File: config.mk
export PLATFORM = ihp-sg13g2
export DESIGN_NAME = bp_update_ctrl
export DESIGN_NICKNAME = d
export VERILOG_FILES = /design/src/rtl/bp_pkg.sv /design/src/rtl/bp_update_fifo.sv /design/src/rtl/bp_update_ctrl.sv
export SDC_FILE = /design/constraint.sdc
export NUM_CORES = 1
export LEC_CHECK = 0
export ABC_AREA = 1
export BUFFER_PORTS_ARGS = -buffer_cell sg13g2_buf_1
export CELL_PAD_IN_SITES_DETAIL_PLACEMENT = 0
export CELL_PAD_IN_SITES_GLOBAL_PLACEMENT = 1
export CORE_MARGIN = 20
export CORE_UTILIZATION = 41
export DETAILED_ROUTE_END_ITERATION = 8
export PLACE_DENSITY = 0.83
export SLEW_MARGIN = 20
export SYNTH_ARGS = -nofsm -noshare
export SYNTH_HDL_FRONTEND = slang
export SYNTH_SLANG_ARGS = --single-unit
File: constraint.sdc
create_clock -name clk_i -period 1.2 [get_ports clk_i]
set_input_delay 0 -clock clk_i [delete_from_list [all_inputs] [get_ports clk_i]]
set_output_delay 0 -clock clk_i [all_outputs]
set_load 0.01 [all_outputs]
File: src/rtl/bp_pkg.sv
// rtl/bp_pkg.sv - shared types and counter update rule for the PHT update path
package bp_pkg;

   localparam int BP_PC_W = 32;

   typedef enum logic [1:0] {
      SNT = 2'b00,
      WNT = 2'b01,
      WT  = 2'b10,
      ST  = 2'b11
   } counter_e;

   typedef enum logic [1:0] {
      IDLE,
      RD_REQ,
      RD_WAIT,
      WR
   } upd_state_e;

   typedef struct packed {
      logic [BP_PC_W-1:0] pc;
      logic               taken;
   } upd_entry_t;

   function automatic counter_e sat_next(counter_e cur, logic taken);
      counter_e res;
      if (taken) begin
         res = (cur == ST) ? ST : counter_e'(cur + 2'd1);
      end else begin
         res = (cur == SNT) ? SNT : counter_e'(cur - 2'd1);
      end
      return res;
   endfunction

endpackage

File: src/rtl/bp_update_fifo.sv
// rtl/bp_update_fifo.sv - pending branch-update queue with flush that can spare the head
module bp_update_fifo
   import bp_pkg::*;
#(
   parameter int DEPTH = 4,
   localparam int AW   = $clog2(DEPTH)
) (
   input  logic       clk_i,
   input  logic       rst_i,
   input  logic       push,
   input  upd_entry_t push_data,
   input  logic       pop,
   input  logic       flush,
   input  logic       keep_head,
   output upd_entry_t head,
   output logic       full,
   output logic       empty,
   output logic [AW:0] count
);

   localparam logic [AW:0] PTR_ONE = {{AW{1'b0}}, 1'b1};

   upd_entry_t mem [DEPTH];
   logic [AW:0] wr_ptr;
   logic [AW:0] rd_ptr;
   logic        do_push;

   assign count   = wr_ptr - rd_ptr;
   assign full    = (count == (AW+1)'(DEPTH));
   assign empty   = (wr_ptr == rd_ptr);
   assign head    = mem[rd_ptr[AW-1:0]];
   assign do_push = push && !full && !flush;

   // A flush keeps the in-flight head by pulling the write pointer back to just past it.
   always_ff @(posedge clk_i or posedge rst_i) begin
      if (rst_i) begin
         wr_ptr <= '0;
         rd_ptr <= '0;
      end else begin
         if (pop) begin
            rd_ptr <= rd_ptr + PTR_ONE;
         end
         if (flush) begin
            wr_ptr <= rd_ptr + {{AW{1'b0}}, keep_head};
         end else if (do_push) begin
            wr_ptr <= wr_ptr + PTR_ONE;
         end
      end
   end

   always_ff @(posedge clk_i) begin
      if (do_push) begin
         mem[wr_ptr[AW-1:0]] <= push_data;
      end
   end

endmodule

File: src/rtl/bp_update_ctrl.sv
// rtl/bp_update_ctrl.sv - schedules resolved-branch read-modify-writes into the gshare PHT
module bp_update_ctrl
   import bp_pkg::*;
#(
   parameter int PC_W       = 32,
   parameter int INDEX_W    = 10,
   parameter int INDEX_LSB  = 2,
   parameter int FIFO_DEPTH = 4
) (
   input  logic               clk_i,
   input  logic               rst_i,
   input  logic               resolve_valid_i,
   input  logic [PC_W-1:0]    resolve_pc_i,
   input  logic               resolve_taken_i,
   output logic               resolve_ready_o,
   input  logic               flush_i,
   input  logic               lookup_req_i,
   output logic               tbl_rd_en_o,
   output logic               tbl_wr_en_o,
   output logic [INDEX_W-1:0] tbl_idx_o,
   input  logic [1:0]         tbl_rd_data_i,
   output logic [1:0]         tbl_wr_data_o,
   output logic [INDEX_W-1:0] ghr_o,
   output logic               busy_o
);

   localparam int CW = $clog2(FIFO_DEPTH);

   upd_state_e         state_q;
   upd_state_e         state_d;
   logic [INDEX_W-1:0] ghr_q;
   logic [INDEX_W-1:0] idx_q;
   logic [INDEX_W-1:0] head_idx;
   logic               taken_q;
   counter_e           next_q;

   upd_entry_t  push_entry;
   upd_entry_t  head;
   logic        fifo_full;
   logic        fifo_empty;
   logic [CW:0] fifo_count;
   logic        pop;
   logic        keep_head;

   assign push_entry.pc    = BP_PC_W'(resolve_pc_i);
   assign push_entry.taken = resolve_taken_i;
   assign keep_head        = (state_q == RD_WAIT) || (state_q == WR);

   bp_update_fifo #(
      .DEPTH (FIFO_DEPTH)
   ) u_fifo (
      .clk_i     (clk_i),
      .rst_i     (rst_i),
      .push      (resolve_valid_i),
      .push_data (push_entry),
      .pop       (pop),
      .flush     (flush_i),
      .keep_head (keep_head),
      .head      (head),
      .full      (fifo_full),
      .empty     (fifo_empty),
      .count     (fifo_count)
   );

   // The index is hashed with the live GHR, so it already reflects the previous entry's outcome.
   assign head_idx        = head.pc[INDEX_LSB +: INDEX_W] ^ ghr_q;
   assign resolve_ready_o = !fifo_full;
   assign ghr_o           = ghr_q;
   assign tbl_wr_data_o   = next_q;
   assign busy_o          = !fifo_empty || (state_q != IDLE);

   always_comb begin
      state_d     = state_q;
      tbl_rd_en_o = 1'b0;
      tbl_wr_en_o = 1'b0;
      tbl_idx_o   = idx_q;
      pop         = 1'b0;
      case (state_q)
         IDLE: begin
            if (!fifo_empty && !flush_i) begin
               state_d = RD_REQ;
            end
         end
         RD_REQ: begin
            tbl_idx_o = head_idx;
            if (flush_i) begin
               state_d = IDLE;
            end else if (!lookup_req_i) begin
               tbl_rd_en_o = 1'b1;
               state_d     = RD_WAIT;
            end
         end
         RD_WAIT: begin
            state_d = WR;
         end
         WR: begin
            if (!lookup_req_i) begin
               tbl_wr_en_o = 1'b1;
               pop         = 1'b1;
               state_d     = (fifo_count > (CW+1)'(1) && !flush_i) ? RD_REQ : IDLE;
            end
         end
         default: begin
            state_d = IDLE;
         end
      endcase
   end

   always_ff @(posedge clk_i or posedge rst_i) begin
      if (rst_i) begin
         state_q <= IDLE;
         ghr_q   <= '0;
         idx_q   <= '0;
         taken_q <= 1'b0;
         next_q  <= SNT;
      end else begin
         state_q <= state_d;
         if (tbl_rd_en_o) begin
            idx_q   <= head_idx;
            taken_q <= head.taken;
         end
         if (state_q == RD_WAIT) begin
            next_q <= sat_next(counter_e'(tbl_rd_data_i), taken_q);
         end
         if (pop) begin
            ghr_q <= {ghr_q[INDEX_W-2:0], taken_q};
         end
      end
   end

endmodule

File: ihp-sg13g2_excerpts/config.mk
# Excerpt of ihp-sg13g2/config.mk
# A value set with ?= is a default, which the design's own settings replace.
export DONT_USE_CELLS += \
sg13g2_lgcp_1 \
sg13g2_sighold \
sg13g2_slgcp_1 \
sg13g2_dfrbp_2
export CORE_MARGIN ?= 17.5
export PLACE_DENSITY ?= 0.65
export MIN_ROUTING_LAYER    ?= Metal2
export MAX_ROUTING_LAYER    ?= Metal5
File: ihp-sg13g2_excerpts/tech.lef
# Excerpt of ihp-sg13g2/lef/sg13g2_tech.lef
LAYER Metal1
  TYPE ROUTING ;
  DIRECTION HORIZONTAL ;
  PITCH 0.42 ;
  WIDTH 0.16 ;
END Metal1
LAYER Metal2
  TYPE ROUTING ;
  DIRECTION VERTICAL ;
  PITCH 0.48 ;
  WIDTH 0.20 ;
END Metal2
LAYER Metal3
  TYPE ROUTING ;
  DIRECTION HORIZONTAL ;
  PITCH 0.42 ;
  WIDTH 0.20 ;
END Metal3
LAYER Metal4
  TYPE ROUTING ;
  DIRECTION VERTICAL ;
  PITCH 0.48 ;
  WIDTH 0.20 ;
END Metal4
LAYER Metal5
  TYPE ROUTING ;
  DIRECTION HORIZONTAL ;
  PITCH 0.42 ;
  WIDTH 0.20 ;
END Metal5
# Excerpt of ihp-sg13g2/lef/sg13g2_stdcell.lef
SITE CoreSite
  CLASS CORE ;
  SIZE 0.48 BY 3.78 ;
END CoreSite
File: ihp-sg13g2_excerpts/setRC.tcl
# Excerpt of ihp-sg13g2/setRC.tcl
# Resistance in kohm and capacitance in pF, per um of wire. Final timing uses extracted values instead.
set_layer_rc -layer Metal2 -resistance 2.53519E-03 -capacitance 1.69121E-04
set_layer_rc -layer Metal3 -resistance 1.54329E-03 -capacitance 1.82832E-04
set_layer_rc -layer Metal4 -resistance 6.31424E-04 -capacitance 1.66454E-04
set_layer_rc -layer Metal5 -resistance 6.84051E-04 -capacitance 8.57431E-05
set_wire_rc -signal -resistance 2.07259E-03 -capacitance 1.73072E-04
set_wire_rc -clock -resistance 2.48603E-03 -capacitance 1.44812E-04
File: ihp-sg13g2_excerpts/cells.lib
/* Parts of the Liberty data used for synthesis and timing (excerpt, values as in the source). It
   holds, for a selection of cell families, the type with the most instances after synthesis (run
   1). It also covers part of the worst setup path after layout (run 1). Some of that path's arcs
   have their delay table, with only the index points near the path's slews and loads. Where several
   tables fit an arc's edges, the slowest sets its delay; tables that set no delay on this path are
   left out. The other tables are samples, cut to their first index points. Other cells, attributes
   and tables are omitted. */
/* ihp-sg13g2/lib/sg13g2_stdcell_typ_1p20V_25C.lib */
library (sg13g2_stdcell_typ_1p20V_25C) {
  delay_model : table_lookup;
  capacitive_load_unit (1,pf);
  leakage_power_unit : "1pW";
  time_unit : "1ns";
  voltage_unit : "1V";
  nom_temperature : 25;
  nom_voltage : 1.2;
  operating_conditions (sg13g2_stdcell_typ_1p20V_25C) {
    process : 1;
    temperature : 25;
    voltage : 1.2;
  }
  power_lut_template (POWER_7x7ds1) {
    variable_1 : input_transition_time;
    variable_2 : total_output_net_capacitance;
  }
  lu_table_template (TIMING_DELAY_7x7ds1) {
    variable_1 : input_net_transition;
    variable_2 : total_output_net_capacitance;
  }
  power_lut_template (passive_POWER_7x1ds1) {
    variable_1 : input_transition_time;
  }
  cell (sg13g2_a21oi_1) {
    area : 9.072;
    pin (Y) {
      direction : "output";
      function : "!((A1*A2)+B1)";
      max_capacitance : 0.3;
      timing () {
        related_pin : "A1";
        timing_sense : negative_unate;
        timing_type : combinational;
        cell_rise (TIMING_DELAY_7x7ds1) {
          index_1 ("0.0186, 0.0966");
          index_2 ("0.001, 0.0234");
          values ( \
            "0.0469102, 0.178703", \
            "0.0726478, 0.211162" \
          );
        }
      }
    }
    pin (A1) {
      direction : "input";
      capacitance : 0.00301392;
    }
    pin (A2) {
      direction : "input";
      capacitance : 0.00304949;
    }
    pin (B1) {
      direction : "input";
      capacitance : 0.00287829;
    }
  }
  cell (sg13g2_buf_16) {
    area : 45.36;
    pin (X) {
      direction : "output";
      function : "A";
      max_capacitance : 4.8;
      timing () {
        related_pin : "A";
        timing_sense : positive_unate;
        timing_type : combinational;
        cell_fall (TIMING_DELAY_7x7ds1) {
          index_1 ("0.0186, 0.0966");
          index_2 ("0.001, 0.3744");
          values ( \
            "0.0631229, 0.12956", \
            "0.100157, 0.167888" \
          );
        }
      }
    }
    pin (A) {
      direction : "input";
      capacitance : 0.0170499;
    }
  }
  cell (sg13g2_dfrbpq_1) {
    area : 48.9888;
    cell_leakage_power : 510.516;
    pin (Q) {
      direction : "output";
      function : "IQ";
      max_capacitance : 0.3;
    }
    pin (CLK) {
      direction : "input";
      capacitance : 0.00276968;
      internal_power () {
        rise_power (passive_POWER_7x1ds1) {
          index_1 ("0.0186, 0.0966, 0.174");
          values ( \
            "0.0110468, 0.0106605, 0.0106869" \
          );
        }
      }
    }
    pin (D) {
      direction : "input";
      capacitance : 0.00141962;
    }
    pin (RESET_B) {
      direction : "input";
      capacitance : 0.00508666;
    }
    ff (IQ,IQN) {
      clear : "RESET_B'";
      clocked_on : "CLK";
      next_state : "D";
    }
  }
  cell (sg13g2_dfrbpq_2) {
    area : 50.8032;
    pin (Q) {
      direction : "output";
      function : "IQ";
      max_capacitance : 0.6;
      timing () {
        related_pin : "CLK";
        timing_sense : non_unate;
        timing_type : rising_edge;
        cell_fall (TIMING_DELAY_7x7ds1) {
          index_1 ("0.0186, 0.0966");
          index_2 ("0.001, 0.0468");
          values ( \
            "0.166796, 0.229169", \
            "0.204373, 0.266674" \
          );
        }
      }
    }
    pin (CLK) {
      direction : "input";
      capacitance : 0.00277906;
    }
    pin (D) {
      direction : "input";
      capacitance : 0.00142328;
    }
    pin (RESET_B) {
      direction : "input";
      capacitance : 0.00513072;
    }
    ff (IQ,IQN) {
      clear : "RESET_B'";
      clocked_on : "CLK";
      next_state : "D";
    }
  }
  cell (sg13g2_inv_4) {
    area : 10.8864;
    pin (Y) {
      direction : "output";
      function : "!(A)";
      max_capacitance : 1.2;
      timing () {
        related_pin : "A";
        timing_sense : negative_unate;
        timing_type : combinational;
        cell_fall (TIMING_DELAY_7x7ds1) {
          index_1 ("0.0186, 0.0966, 0.174");
          index_2 ("0.001, 0.0936, 0.156");
          values ( \
            "0.0162646, 0.0721143, 0.106943", \
            "0.0319803, 0.117677, 0.155566", \
            "0.0399339, 0.151627, 0.196367" \
          );
        }
      }
    }
    pin (A) {
      direction : "input";
      capacitance : 0.0112211;
    }
  }
  cell (sg13g2_nand2_1) {
    area : 7.2576;
    cell_leakage_power : 81.2456;
    pin (Y) {
      direction : "output";
      function : "!(A*B)";
      max_capacitance : 0.3;
      internal_power () {
        related_pin : "B";
        rise_power (POWER_7x7ds1) {
          index_1 ("0.0186, 0.0966");
          index_2 ("0.001, 0.0234, 0.039");
          values ( \
            "0.00191815, 0.00206323, 0.00203896", \
            "0.00176814, 0.00192937, 0.00193448" \
          );
        }
      }
    }
    pin (A) {
      direction : "input";
      capacitance : 0.00288593;
    }
    pin (B) {
      direction : "input";
      capacitance : 0.00297812;
    }
  }
  cell (sg13g2_nand2_2) {
    area : 10.8864;
    pin (Y) {
      direction : "output";
      function : "!(A*B)";
      max_capacitance : 0.6;
      timing () {
        related_pin : "A";
        timing_sense : negative_unate;
        timing_type : combinational;
        cell_rise (TIMING_DELAY_7x7ds1) {
          index_1 ("0.0186, 0.0966");
          index_2 ("0.001, 0.0468");
          values ( \
            "0.0204448, 0.0866931", \
            "0.0389719, 0.129352" \
          );
        }
      }
    }
    pin (A) {
      direction : "input";
      capacitance : 0.00559162;
    }
    pin (B) {
      direction : "input";
      capacitance : 0.00571313;
    }
  }
  cell (sg13g2_nor2_1) {
    area : 7.2576;
    cell_leakage_power : 82.9235;
    pin (Y) {
      direction : "output";
      function : "!(A+B)";
      max_capacitance : 0.3;
    }
    pin (A) {
      direction : "input";
      capacitance : 0.00304068;
    }
    pin (B) {
      direction : "input";
      capacitance : 0.00291906;
    }
  }
  cell (sg13g2_o21ai_1) {
    area : 9.072;
    cell_leakage_power : 126.64;
    pin (Y) {
      direction : "output";
      function : "!((A1+A2)*B1)";
      max_capacitance : 0.3;
      timing () {
        related_pin : "B1";
        timing_sense : negative_unate;
        timing_type : combinational;
        when : "(!A1 * A2)";
        cell_fall (TIMING_DELAY_7x7ds1) {
          index_1 ("0.0186, 0.0966, 0.174");
          index_2 ("0.001, 0.0234, 0.039");
          values ( \
            "0.0305325, 0.125421, 0.189685", \
            "0.0513187, 0.164905, 0.230136", \
            "0.0623565, 0.198658, 0.268314" \
          );
        }
      }
    }
    pin (A1) {
      direction : "input";
      capacitance : 0.00337155;
    }
    pin (A2) {
      direction : "input";
      capacitance : 0.0033406;
    }
    pin (B1) {
      direction : "input";
      capacitance : 0.00320963;
    }
  }
  cell (sg13g2_xnor2_1) {
    area : 14.5152;
    pin (Y) {
      direction : "output";
      function : "!(A^B)";
      max_capacitance : 0.3;
      timing () {
        related_pin : "B";
        timing_sense : positive_unate;
        timing_type : combinational;
        when : "A";
        cell_fall (TIMING_DELAY_7x7ds1) {
          index_1 ("0.0186, 0.0966, 0.174");
          index_2 ("0.001, 0.0234");
          values ( \
            "0.0719399, 0.16319", \
            "0.103958, 0.197621", \
            "0.124748, 0.219568" \
          );
        }
      }
    }
    pin (A) {
      direction : "input";
      capacitance : 0.00562179;
    }
    pin (B) {
      direction : "input";
      capacitance : 0.00508831;
    }
  }
}
# [Cells and area after synthesis (run 1), for the excerpt's cell types]
[synth_cell_usage] cell_type="nand2_1" n=82 total_area_um2=595.1
[synth_cell_usage] cell_type="dfrbpq_1" n=75 total_area_um2=3674.2
[synth_cell_usage] cell_type="nand2_2" n=66 total_area_um2=718.5
[synth_cell_usage] cell_type="nor2_1" n=40 total_area_um2=290.3
[synth_cell_usage] cell_type="o21ai_1" n=34 total_area_um2=308.4
[synth_cell_usage] cell_type="a21oi_1" n=29 total_area_um2=263.1
[synth_cell_usage] cell_type="xnor2_1" n=14 total_area_um2=203.2
[synth_cell_usage] cell_type="inv_4" n=2 total_area_um2=21.8
[synth_cell_usage] cell_type="buf_16" n=1 total_area_um2=45.4
[synth_cell_usage] cell_type="types not in the excerpt (20)" n=97 total_area_um2=984.8
[synth_cell_usage] cell_type="total" n=440 total_area_um2=7104.7

# [Slew, load and delay along the final worst setup path (run 1)]
# Extracted parasitics: loads include the wires, and delays are computed at the effective capacitance, not at the whole load.
[layout_launch] path_kind="flip-flop to output port" launch_clock_arrival_ns=0.3317
[layout_arcs] cell_type="dfrbpq_2" arc="CLK to Q" edges="rise to fall" wire_delay_in_ns=0.0000 in_slew_ns=0.0339 load_cap_pF=0.0458 cell_delay_ns=0.2349
[layout_arcs] cell_type="buf_8" arc="A to X" edges="fall to fall" wire_delay_in_ns=0.0004 in_slew_ns=0.0827 load_cap_pF=0.0090 cell_delay_ns=0.0964
[layout_arcs] cell_type="nand2_2" arc="A to Y" edges="fall to rise" wire_delay_in_ns=0.0001 in_slew_ns=0.0213 load_cap_pF=0.0137 cell_delay_ns=0.0396
[layout_arcs] cell_type="inv_4" arc="A to Y" edges="rise to fall" wire_delay_in_ns=0.0002 in_slew_ns=0.0411 load_cap_pF=0.0326 cell_delay_ns=0.0425
[layout_arcs] cell_type="buf_16" arc="A to X" edges="fall to fall" wire_delay_in_ns=0.0005 in_slew_ns=0.0340 load_cap_pF=0.0486 cell_delay_ns=0.0788
[layout_arcs] cell_type="a22oi_1" arc="B1 to Y" edges="fall to rise" wire_delay_in_ns=0.0007 in_slew_ns=0.0250 load_cap_pF=0.0164 cell_delay_ns=0.1508
[layout_arcs] cell_type="o21ai_1" arc="B1 to Y" edges="rise to fall" wire_delay_in_ns=0.0004 in_slew_ns=0.1694 load_cap_pF=0.0090 cell_delay_ns=0.1101
[layout_arcs] cell_type="xnor2_1" arc="B to Y" edges="fall to fall" wire_delay_in_ns=0.0002 in_slew_ns=0.0862 load_cap_pF=0.0075 cell_delay_ns=0.1269
[layout_arcs] cell_type="a21oi_1" arc="A1 to Y" edges="fall to rise" wire_delay_in_ns=0.0001 in_slew_ns=0.0669 load_cap_pF=0.0059 cell_delay_ns=0.0926
[layout_arcs] cell_type="buf_2" arc="A to X" edges="rise to rise" wire_delay_in_ns=0.0001 in_slew_ns=0.0768 load_cap_pF=0.0148 cell_delay_ns=0.1053
[layout_capture] arrival_ns=1.4123 required_ns=1.2000 path_slack_ns=-0.2123

==> results.toml, run 1 <==
[die]
die_y_um = 172
core-area_um2 = 16800
start_util_pct = 42.2
row_count = 34
tap_cells = 0
die-area_um2 = 29500
io_pins = 66
die_x_um = 172

[power]
vdd_drop_max_mv = 39.3
pwr-share-clk_pct = 15.4
switching_power_mw = 3.49
power.internal_mw = 8.22
p_leak_nw = 528
comb_power_share_pct = 38.0
switching_share_pct = 29.8
p_seq_share_pct = 46.6
power-per-cell-area_nw_per_um2 = 1250

[status]
violations = "fanout limit, setup timing"
status = "complete, but fails checks"

[worst_setup_path]
cp_cell_sequence = "buf_8 > nand2_2 > inv_4 > buf_16 > a22oi_1 > o21ai_1 > xnor2_1 > a21oi_1 > buf_2"
r2r_setup_slack_ps = -180
max_stage_delay_ps = 230
cp.required_ps = 1200
crit_arrival_ps = 1410
cp-start-kind = "flip-flop"
crit_family = "compound AO/OA/AOI/OAI gates"
crit_slowest_cell = "dfrbpq_2"
path_class = "reg2out"
path_max_fanout = 8
crit_buf_inv = 4
end_kind = "output port"

[yosys]
synth_top_area_share_pct = 51.7
synth_top_area_cell = "dfrbpq_1"
synth_cells = 440
synth_flop_cell = "dfrbpq_1"
syn_area_um2 = 7110
synth_most_common_cell = "nand2_1"
yosysSeqAreaShare_pct = 51.7
yosysWarnings = 1
ys_types = 29
syn-mean-instance-area_um2 = 16.1
synth_area_leaders = "dfrbpq_1 52%, nand2_2 10%, nand2_1 8.4%"
ys_ff_latch = 75
ys_top_cells_by_count = "82 x nand2_1, 75 x dfrbpq_1, 66 x nand2_2, 40 x nor2_1, 34 x o21ai_1"

[placed_design]
io_buffers = 43
dpl_cell_area_um2 = 8180
dp_hpwl_mm = 10.8
gp_congestion = 0.476
place_inst = 576

[routing]
metal3_length_mm = 6.38
post_drt_wl_per_cell_um = 21.6
drt-metal2-wl_mm = 7.43
drtIter0Drc = 168
vias_per_cell = 5.26
drt-pass1-iter-count = 4
highest_layer = "Metal4"
routed_wl_mm = 14.1
drc = 0
vias = 3422
drtAntennaViolNets = 0
dr_wl_metal4_um = 259

[sta]
setup_ws_ps = -212
rsz0062_at_grt = "true"
tightest_slew_ps = 264
setup_viol = 60
finalHoldViolCount = 0
drv_slew = 0
relSlewSlack_pct = 89.5
fmax_ghz = 0.708
fin_skew_ps = 8.29
drv_fanout = 1
fin_crit_sh_pct = 118
fin_crit_ps = 1410

[min_path]
min_path_type = "in2reg"

[finish]
stdcell_count = 650
fin_util_pct = 55.7
area_growth_syn_to_layout_pct = 32.0
fillCellCount = 954
n_antenna_cell = 0
final_layout_size_suffix_gt1_share_pct = 24.9
fin_area_um2 = 9380
nets = 677

[grt]
grt_max_degree = 17
antenna_found_initial = 0
overflow = 0
grt_pass1_vias = 3607
track_usage_pct = 6.69
grt_pass1_wl_mm = 22.2

[clocking]
h-tree-depth = 4
cts_tree = "done"
clock_path_buffers = 2
root_buffer = "buf_4"
clkSlewWorstSetupHoldPaths_ps = 40
cts-buffers-inserted = 17
clk_latency_ps = 330
clock-sinks = 75

[job]
cap_violations = 0
[kinds of logic after synthesis]
logic type / Yosys count / synth area share (%)
mux: 7 / 1.79
flops: 75 / 51.7
simple gates: 221 / 27.1
buf+inv: 43 / 5.77
compound gates: 77 / 10.3
other cells: 1 / 0.102
xor+xnor: 16 / 3.27
[power by group through the flow]
| stage | logic (mW) | clock network [mW] | registers, mW |
|---|---|---|---|
| after floorplan | 2.45 | 0 | 5.38 |
| after global placement | 3.69 | 0 | 5.47 |
| after detailed placement | 3.76 | 0 | 5.49 |
| after CTS | 4.33 | 1.84 | 5.47 |
| after global routing | 4.95 | 1.94 | 5.54 |
| final | 4.46 | 1.80 | 5.46 |
[flip-flops by register name, summed over array words and instances (netlist names)]
signal         count
u_fifo.mem        44
u_fifo.rd_ptr      3
ghr_o             10
idx_q             10
tbl_wr_data_o      2
state_q            2
taken_q            1
u_fifo.wr_ptr      3
[routing by layer]
metal   up-vias  GRT usage [%]
Metal5        -              0
Metal1     1856              -
Metal2     1528           16.3
Metal4        0              0
Metal3       38           11.1
[worst reg2reg max path: stages, from the launching register on]
cell and delay [ps]:
dfrbpq_2 250, buf_1 120, buf_1 90, nor2_1 60, nor2_2 60, nand3_1 180
buf_2 150, nand2_2 40, inv_1 70, nand2_2 50, buf_4 110, nand2_1 60
nand2_1 40
[repair_timing]
item	CTS	global route
setup buffers	21	10
pin swaps	10	10
endpoints found under the setup margin	64	72
hold endpoints to repair	47	0
gates resized for setup	41	17
hold buffers	15	0
[stage by stage]
step	hold WS (ps)	TNS [ps]	power [mW]	worst slack (ps)
floorplan	92.5	0	7.82	8.68
global placement	227	-2130	9.16	-81.2
detailed placement	226	-3690	9.25	-112
CTS	61.3	-6550	11.6	-192
global route	108	-14050	12.4	-333
finish	81.6	-8360	11.7	-212
[layout by cell type, fill, tap and decap left out, drive strengths merged]
| cell type | count |
|---|---|
| nand3 | 17 |
| dlygate4sd3 | 15 |
| buf | 169 |
| nor2 | 42 |
| nand2 | 148 |
| xnor2 | 14 |
| a22oi | 12 |
| nor3 | 3 |
| a21oi | 29 |
| dfrbpq | 75 |
| xor2 | 2 |
| nor4 | 1 |
| nor2b | 4 |
| a221oi | 1 |
| tiehi | 44 |
| a21o | 1 |
| o21ai | 34 |
| nand2b | 3 |
| nand4 | 3 |
| mux2 | 7 |
| inv | 26 |
[final timing paths]
kind	startpoint	to	cells after the start
setup / recovery	u_fifo.rd_ptr[0]	tbl_idx_o[0]	9
hold / removal	resolve_valid_i	u_fifo.wr_ptr[0]	5
setup reg to reg	u_fifo.rd_ptr[0]	u_fifo.mem[1][0]	12
hold reg to reg	u_fifo.mem[1][5]	u_fifo.mem[1][5]	2
max in group asynchronous	rst_i	idx_q[3]	3
min in group asynchronous	rst_i	ghr_o[5]	3
[area by class of cell]
cell class | instances | area (µm²) | share of cell area [%]
clock inverter | 5 | 27.2 | 0.290
inverter | 21 | 149 | 1.59
clock buffer | 27 | 464 | 4.95
sequential | 75 | 3680 | 39.3
tie | 44 | 319 | 3.40
timing repair buffer | 157 | 1670 | 17.8
multi-input combinational | 321 | 3070 | 32.7
Power figures use the tool's default switching activity.
==> run 2: changes to the inputs <==
--- a/config.mk
+++ b/config.mk
@@ -9,10 +9,11 @@
 export BUFFER_PORTS_ARGS = -buffer_cell sg13g2_buf_1
 export CELL_PAD_IN_SITES_DETAIL_PLACEMENT = 0
 export CELL_PAD_IN_SITES_GLOBAL_PLACEMENT = 1
-export CORE_MARGIN = 20
-export CORE_UTILIZATION = 41
+export CORE_MARGIN = 25
+export CORE_UTILIZATION = 45
 export DETAILED_ROUTE_END_ITERATION = 8
-export PLACE_DENSITY = 0.83
+export PLACE_DENSITY = 0.86
+export REMOVE_ABC_BUFFERS = 1
 export SLEW_MARGIN = 20
 export SYNTH_ARGS = -nofsm -noshare
 export SYNTH_HDL_FRONTEND = slang
==> constraint.sdc (replaced) <==
create_clock -name clk_i -period 1.35 [get_ports clk_i]
set_input_delay 0 -clock clk_i [delete_from_list [all_inputs] [get_ports clk_i]]
set_output_delay 0 -clock clk_i [all_outputs]
set_load 0.01 [all_outputs]
==> results.toml, run 2 (same netlist as run 1, synthesis figures left out) <==
[status]
status = "complete, but fails checks"
violations = "fanout limit, setup timing"

[routing]
vias = 3356
drtAntennaViolNets = 0
vias_per_cell = 5.39
routed_wl_mm = 13.8
post_drt_wl_per_cell_um = 22.1
drtIter0Drc = 201
drt-pass1-iter-count = 4
drc = 0

[finish]
mostFrequentLayoutCells = "81 x buf_1, 77 x nand2_1, 71 x nand2_2, 71 x dfrbpq_1, 44 x tiehi"
n_antenna_cell = 0
largest_reg_flops = 44
fin_util_pct = 60.2
fin_area_um2 = 9090
fillCellCount = 806
nets = 660
layout_commonest_cell = "buf_1"
final_layout_size_suffix_gt1_share_pct = 24.9
area_growth_syn_to_layout_pct = 27.9

[clocking]
root_buffer = "buf_4"
clkSlewWorstSetupHoldPaths_ps = 30
clk_latency_ps = 330
h-tree-depth = 4
cts_tree = "done"
clock_path_buffers = 2
cts-buffers-inserted = 17
clock-sinks = 75

[sta]
fin_crit_ps = 1400
rsz0062_at_grt = "true"
relSlewSlack_pct = 91.3
fin_skew_ps = 2.79
fmax_ghz = 0.715
setup_viol = 19
drv_fanout = 1
finalHoldViolCount = 0
fin_crit_sh_pct = 104
tightest_slew_ps = 219
drv_slew = 0
setup_ws_ps = -47.9

[die]
die_x_um = 176
die_y_um = 176
die-area_um2 = 30900
start_util_pct = 47.1
tap_cells = 0
core-area_um2 = 15100
row_count = 32
io_pins = 66

[worst_setup_path]
reg2reg_to = "u_fifo.mem[0][4]"
end_kind = "output port"
rr_worst_depth = 12
r2r-start = "u_fifo.rd_ptr[1]"
cp.required_ps = 1350
r2r_setup_slack_ps = -20
path_max_fanout = 6
path_class = "reg2out"
crit_arrival_ps = 1400
startpoint = "u_fifo.rd_ptr[0]"
cp-start-kind = "flip-flop"
crit_path_end = "tbl_idx_o[6]"

[power]
vdd_drop_max_mv = 21.2
power_mw = 10.2
p_leak_nw = 436
power-per-cell-area_nw_per_um2 = 1120

[grt]
grt_max_degree = 17
overflow = 0
track_usage_pct = 6.10
antenna_found_initial = 0
grt_pass1_vias = 3455
grt_pass1_wl_mm = 21.5

[placed_design]
gp_congestion = 0.507
dp_hpwl_mm = 10.3
dpl_cell_area_um2 = 7930
io_buffers = 43

[job]
cap_violations = 0

[min_path]
min_path_type = "in2reg"
[run 2: changes by cell type in the layout (fill, tap and decap cells not counted), moves of 3 or more]
| cell | previous run | this run |
|---|---|---|
| nand2_1 | 81 | 77 |
| a21oi_2 | 6 | 2 |
| buf_1 | 101 | 81 |
| buf_4 | 9 | 6 |
| a21oi_1 | 23 | 27 |
| nand2_2 | 67 | 71 |
[run 2: power breakdown]
group          switching, mW  internal [mW]
clock network          0.597          0.903
logic                   2.04           1.81
registers              0.439           4.41
total                   3.07           7.12
[run 2: cell type report]
| type | count | area (µm²) | share of cell area (%) |
|---|---|---|---|
| Sequential cell | 75 | 3680 | 40.5 |
| Inverter | 21 | 156 | 1.72 |
| Multi-Input combinational cell | 321 | 3060 | 33.6 |
| Timing Repair Buffer | 140 | 1460 | 16.0 |
| Tie cell | 44 | 319 | 3.51 |
| Clock buffer | 17 | 392 | 4.31 |
| Clock inverter | 5 | 27.2 | 0.299 |
[run 2: timing repair]
action                     in CTS  in global routing
gates resized for setup        23                 39
setup buffers                  15                 32
hold buffers                   16                  1
hold endpoints to repair       48                  2
setup endpoints to repair      31                 64
pin swaps                      13                 17
[run 2: stage by stage]
| step | setup WS (ps) | instances | setup TNS [ps] | hold WS, ps |
|---|---|---|---|---|
| 3_5_place_dp | -61.7 | 555 | -368 | 231 |
| 5_1_grt | -186 | 623 | -3970 | 22.7 |
| 4_1_cts | -16.9 | 607 | -27.5 | 6.04 |
| 6_report | -47.9 | 623 | -205 | 28.3 |
| 2_1_floorplan | -594 | 461 | -11230 | 92.5 |
| 3_3_place_gp | -3.99 | 555 | -7.64 | 227 |
[run 2: worst max-delay path, stage by stage, from the launching register on]
cell and delay [ps]:
dfrbpq_2 200, buf_8 90, nor2_2 120, buf_8 110
a22oi_1 80, o21ai_1 110, xnor2_1 170, a21oi_1 90
buf_2 90
[run 2: worst min-delay path by stage]
| stage | startpoint | to | slack, ps | cells past startpoint |
|---|---|---|---|---|
| finish | resolve_valid_i | u_fifo.mem[1][0] | 30 | 5 |
| global route | resolve_valid_i | u_fifo.mem[1][0] | 20 | 5 |
| CTS | rst_i | tbl_wr_data_o[0] | 6 | 2 |
| detailed placement | resolve_pc_i[11] | u_fifo.mem[2][12] | 230 | 3 |
| global placement | resolve_pc_i[7] | u_fifo.mem[2][8] | 230 | 3 |
| floorplan | resolve_taken_i | u_fifo.mem[0][0] | 90 | 2 |
[run 2: metal layers]
| metal | vias up | global-route usage, % | wire length (µm) |
|---|---|---|---|
| Metal5 | - | 0 | 42 |
| Metal4 | 2 | 0 | 231 |
| Metal3 | 60 | 9.40 | 5810 |
| Metal2 | 1481 | 15.7 | 7690 |
| Metal1 | 1813 | - | - |
==> run 3: changes to the inputs <==
--- a/config.mk
+++ b/config.mk
@@ -10,11 +10,12 @@
 export CELL_PAD_IN_SITES_DETAIL_PLACEMENT = 0
 export CELL_PAD_IN_SITES_GLOBAL_PLACEMENT = 1
 export CORE_MARGIN = 25
-export CORE_UTILIZATION = 45
+export CORE_UTILIZATION = 50
 export DETAILED_ROUTE_END_ITERATION = 8
-export PLACE_DENSITY = 0.86
+export PLACE_DENSITY = 0.88
 export REMOVE_ABC_BUFFERS = 1
 export SLEW_MARGIN = 20
 export SYNTH_ARGS = -nofsm -noshare
 export SYNTH_HDL_FRONTEND = slang
+export SYNTH_HIERARCHICAL = 1
 export SYNTH_SLANG_ARGS = --single-unit
==> results.toml, run 3 <==
[status]
status = "complete, but fails checks"
violations = "fanout limit, setup timing"

[finish]
fillCellCount = 759
nets = 684
final_layout_size_suffix_gt1_share_pct = 12.5
largest_reg_flops = 44
layout_commonest_cell = "nand2_1"
stdcell_count = 647
fin_util_pct = 62.8
mostFrequentLayoutCells = "134 x nand2_1, 83 x buf_1, 73 x dfrbpq_1, 53 x nand3_1, 52 x inv_1"
n_antenna_cell = 0
area_growth_syn_to_layout_pct = 20.1

[power]
power-per-cell-area_nw_per_um2 = 1120
comb_power_share_pct = 37.0
pwr-share-clk_pct = 15.0
power_mw = 9.97
p_leak_nw = 378
power.internal_mw = 6.93
switching_share_pct = 30.5
p_seq_share_pct = 48.0
vdd_drop_max_mv = 15.2
switching_power_mw = 3.04

[clocking]
h-tree-depth = 4
clock-sinks = 75
cts_tree = "done"
clock_path_buffers = 2
root_buffer = "buf_4"
clk_latency_ps = 340
cts-buffers-inserted = 17
clkSlewWorstSetupHoldPaths_ps = 30

[worst_setup_path]
cp-start-kind = "flip-flop"
path_max_fanout = 7
cp_cell_sequence = "inv_1 > nor2_1 > buf_4 > a22oi_1 > nand2_2 > xor2_1 > nand2_1 > o21ai_1 > buf_2"
cp.required_ps = 1350
crit_buf_inv = 3
end_kind = "output port"
crit_family = "buffers and inverters"
max_stage_delay_ps = 200
path_class = "reg2out"
crit_slowest_cell = "dfrbpq_2"
crit_arrival_ps = 1380

[die]
die_x_um = 172
row_count = 31
core-area_um2 = 14200
die_y_um = 172
io_pins = 66
die-area_um2 = 29500
start_util_pct = 52.3
tap_cells = 0

[placed_design]
gp_congestion = 0.528
place_inst = 576
dp_hpwl_mm = 10.3
io_buffers = 43

[sta]
relSlewSlack_pct = 88.9
fin_hold_ws_ps = 60.9
rsz0062_at_grt = "true"
drv_slew = 0
drv_fanout = 1
finalHoldViolCount = 0
fmax_ghz = 0.724
fin_skew_ps = 4.45
finalSetupTns_ps = -34.7
fin_crit_sh_pct = 102
setup_viol = 2
tightest_slew_ps = 279
fin_crit_ps = 1380
setup_ws_ps = -31.1

[min_path]
min_path_type = "in2reg"

[grt]
antenna_found_initial = 0
track_usage_pct = 6.38
grt_pass1_wl_mm = 21.1
grt_pass1_vias = 3470
overflow = 0
grt_max_degree = 17

[yosys]
yosysWarnings = 4
synth_cells = 498
syn-mean-instance-area_um2 = 14.9
syn_area_um2 = 7420

[job]
cap_violations = 0

[routing]
drtIter0Drc = 191
routed_wl_mm = 13.8
drtAntennaViolNets = 0
drt-metal2-wl_mm = 7.32
vias_per_cell = 5.39
drt-pass1-iter-count = 4
drc = 0
vias = 3490
post_drt_wl_per_cell_um = 21.3
dr_wl_metal4_um = 380
metal3_length_mm = 6.09
[run 3: cell count changes in the layout (fill, tap and decap cells not counted), moves of 12 or more]
cell,previous run,this run
nand2_1,77,134
inv_1,17,52
nand3_1,17,53
xor2_1,2,14
a21oi_1,27,10
nand2_2,71,4
nor2_1,36,15
[run 3: worst paths after layout]
kind	end	from	slack, ps	cells after the start
worst max register to register	idx_q[2]	u_fifo/rd_ptr[1]	0	13
worst max-delay path	tbl_idx_o[5]	u_fifo/rd_ptr[1]	-30	9
min in group asynchronous	idx_q[7]	rst_i	380	3
max in group asynchronous	ghr_o[6]	rst_i	670	4
worst min register to register	u_fifo/mem[0][12]	u_fifo/mem[0][12]	290	2
worst min-delay path	state_q[1]	flush_i	60	6
[run 3: cell type report]
class | instances | area [µm²] | area share (%)
Tie cell | 44 | 319 | 3.59
Multi-Input combinational cell | 322 | 2880 | 32.3
Inverter | 50 | 281 | 3.16
Sequential cell | 75 | 3680 | 41.3
Clock buffer | 17 | 392 | 4.40
Clock inverter | 5 | 27.2 | 0.306
Timing Repair Buffer | 134 | 1330 | 15.0
[run 3: power groups by stage]
stage | clock, mW | sequential (mW) | combinational, mW
global route | 1.62 | 4.86 | 4.12
floorplan | 0 | 4.76 | 2.06
global placement | 0 | 4.77 | 3.08
finish | 1.50 | 4.78 | 3.69
detailed placement | 0 | 4.81 | 3.17
CTS | 1.53 | 4.78 | 3.42
[run 3: per-layer routing]
metal / up-vias / part of all wire, % / track usage [%]
Metal1: 1872 / - / -
Metal2: 1532 / 53 / 15.9
Metal5: - / 0 / 0
Metal3: 86 / 44 / 10.2
Metal4: 0 / 2.8 / 0
[run 3: repair_timing]
action,in CTS,in global routing
setup buffers,10,23
hold buffers,17,0
pin swaps,7,8
setup endpoints to repair,15,49
endpoints found under the hold margin,53,0
gates resized for setup,18,13
[run 3: worst reg2reg max path: cells and delay by family (launching register included)]
kind	cells	stage delay [ps]
simple gates	3	180
compound gates	2	120
buf+inv	7	570
xor+xnor	1	160
flops	1	200
[run 3: stage by stage]
step                setup WS (ps)  instance area (µm²)
floorplan                    -373                 7130
global placement              145                 7840
detailed placement           15.5                 7850
CTS                         -19.1                 8670
global route                 -154                 8910
finish                      -31.1                 8910
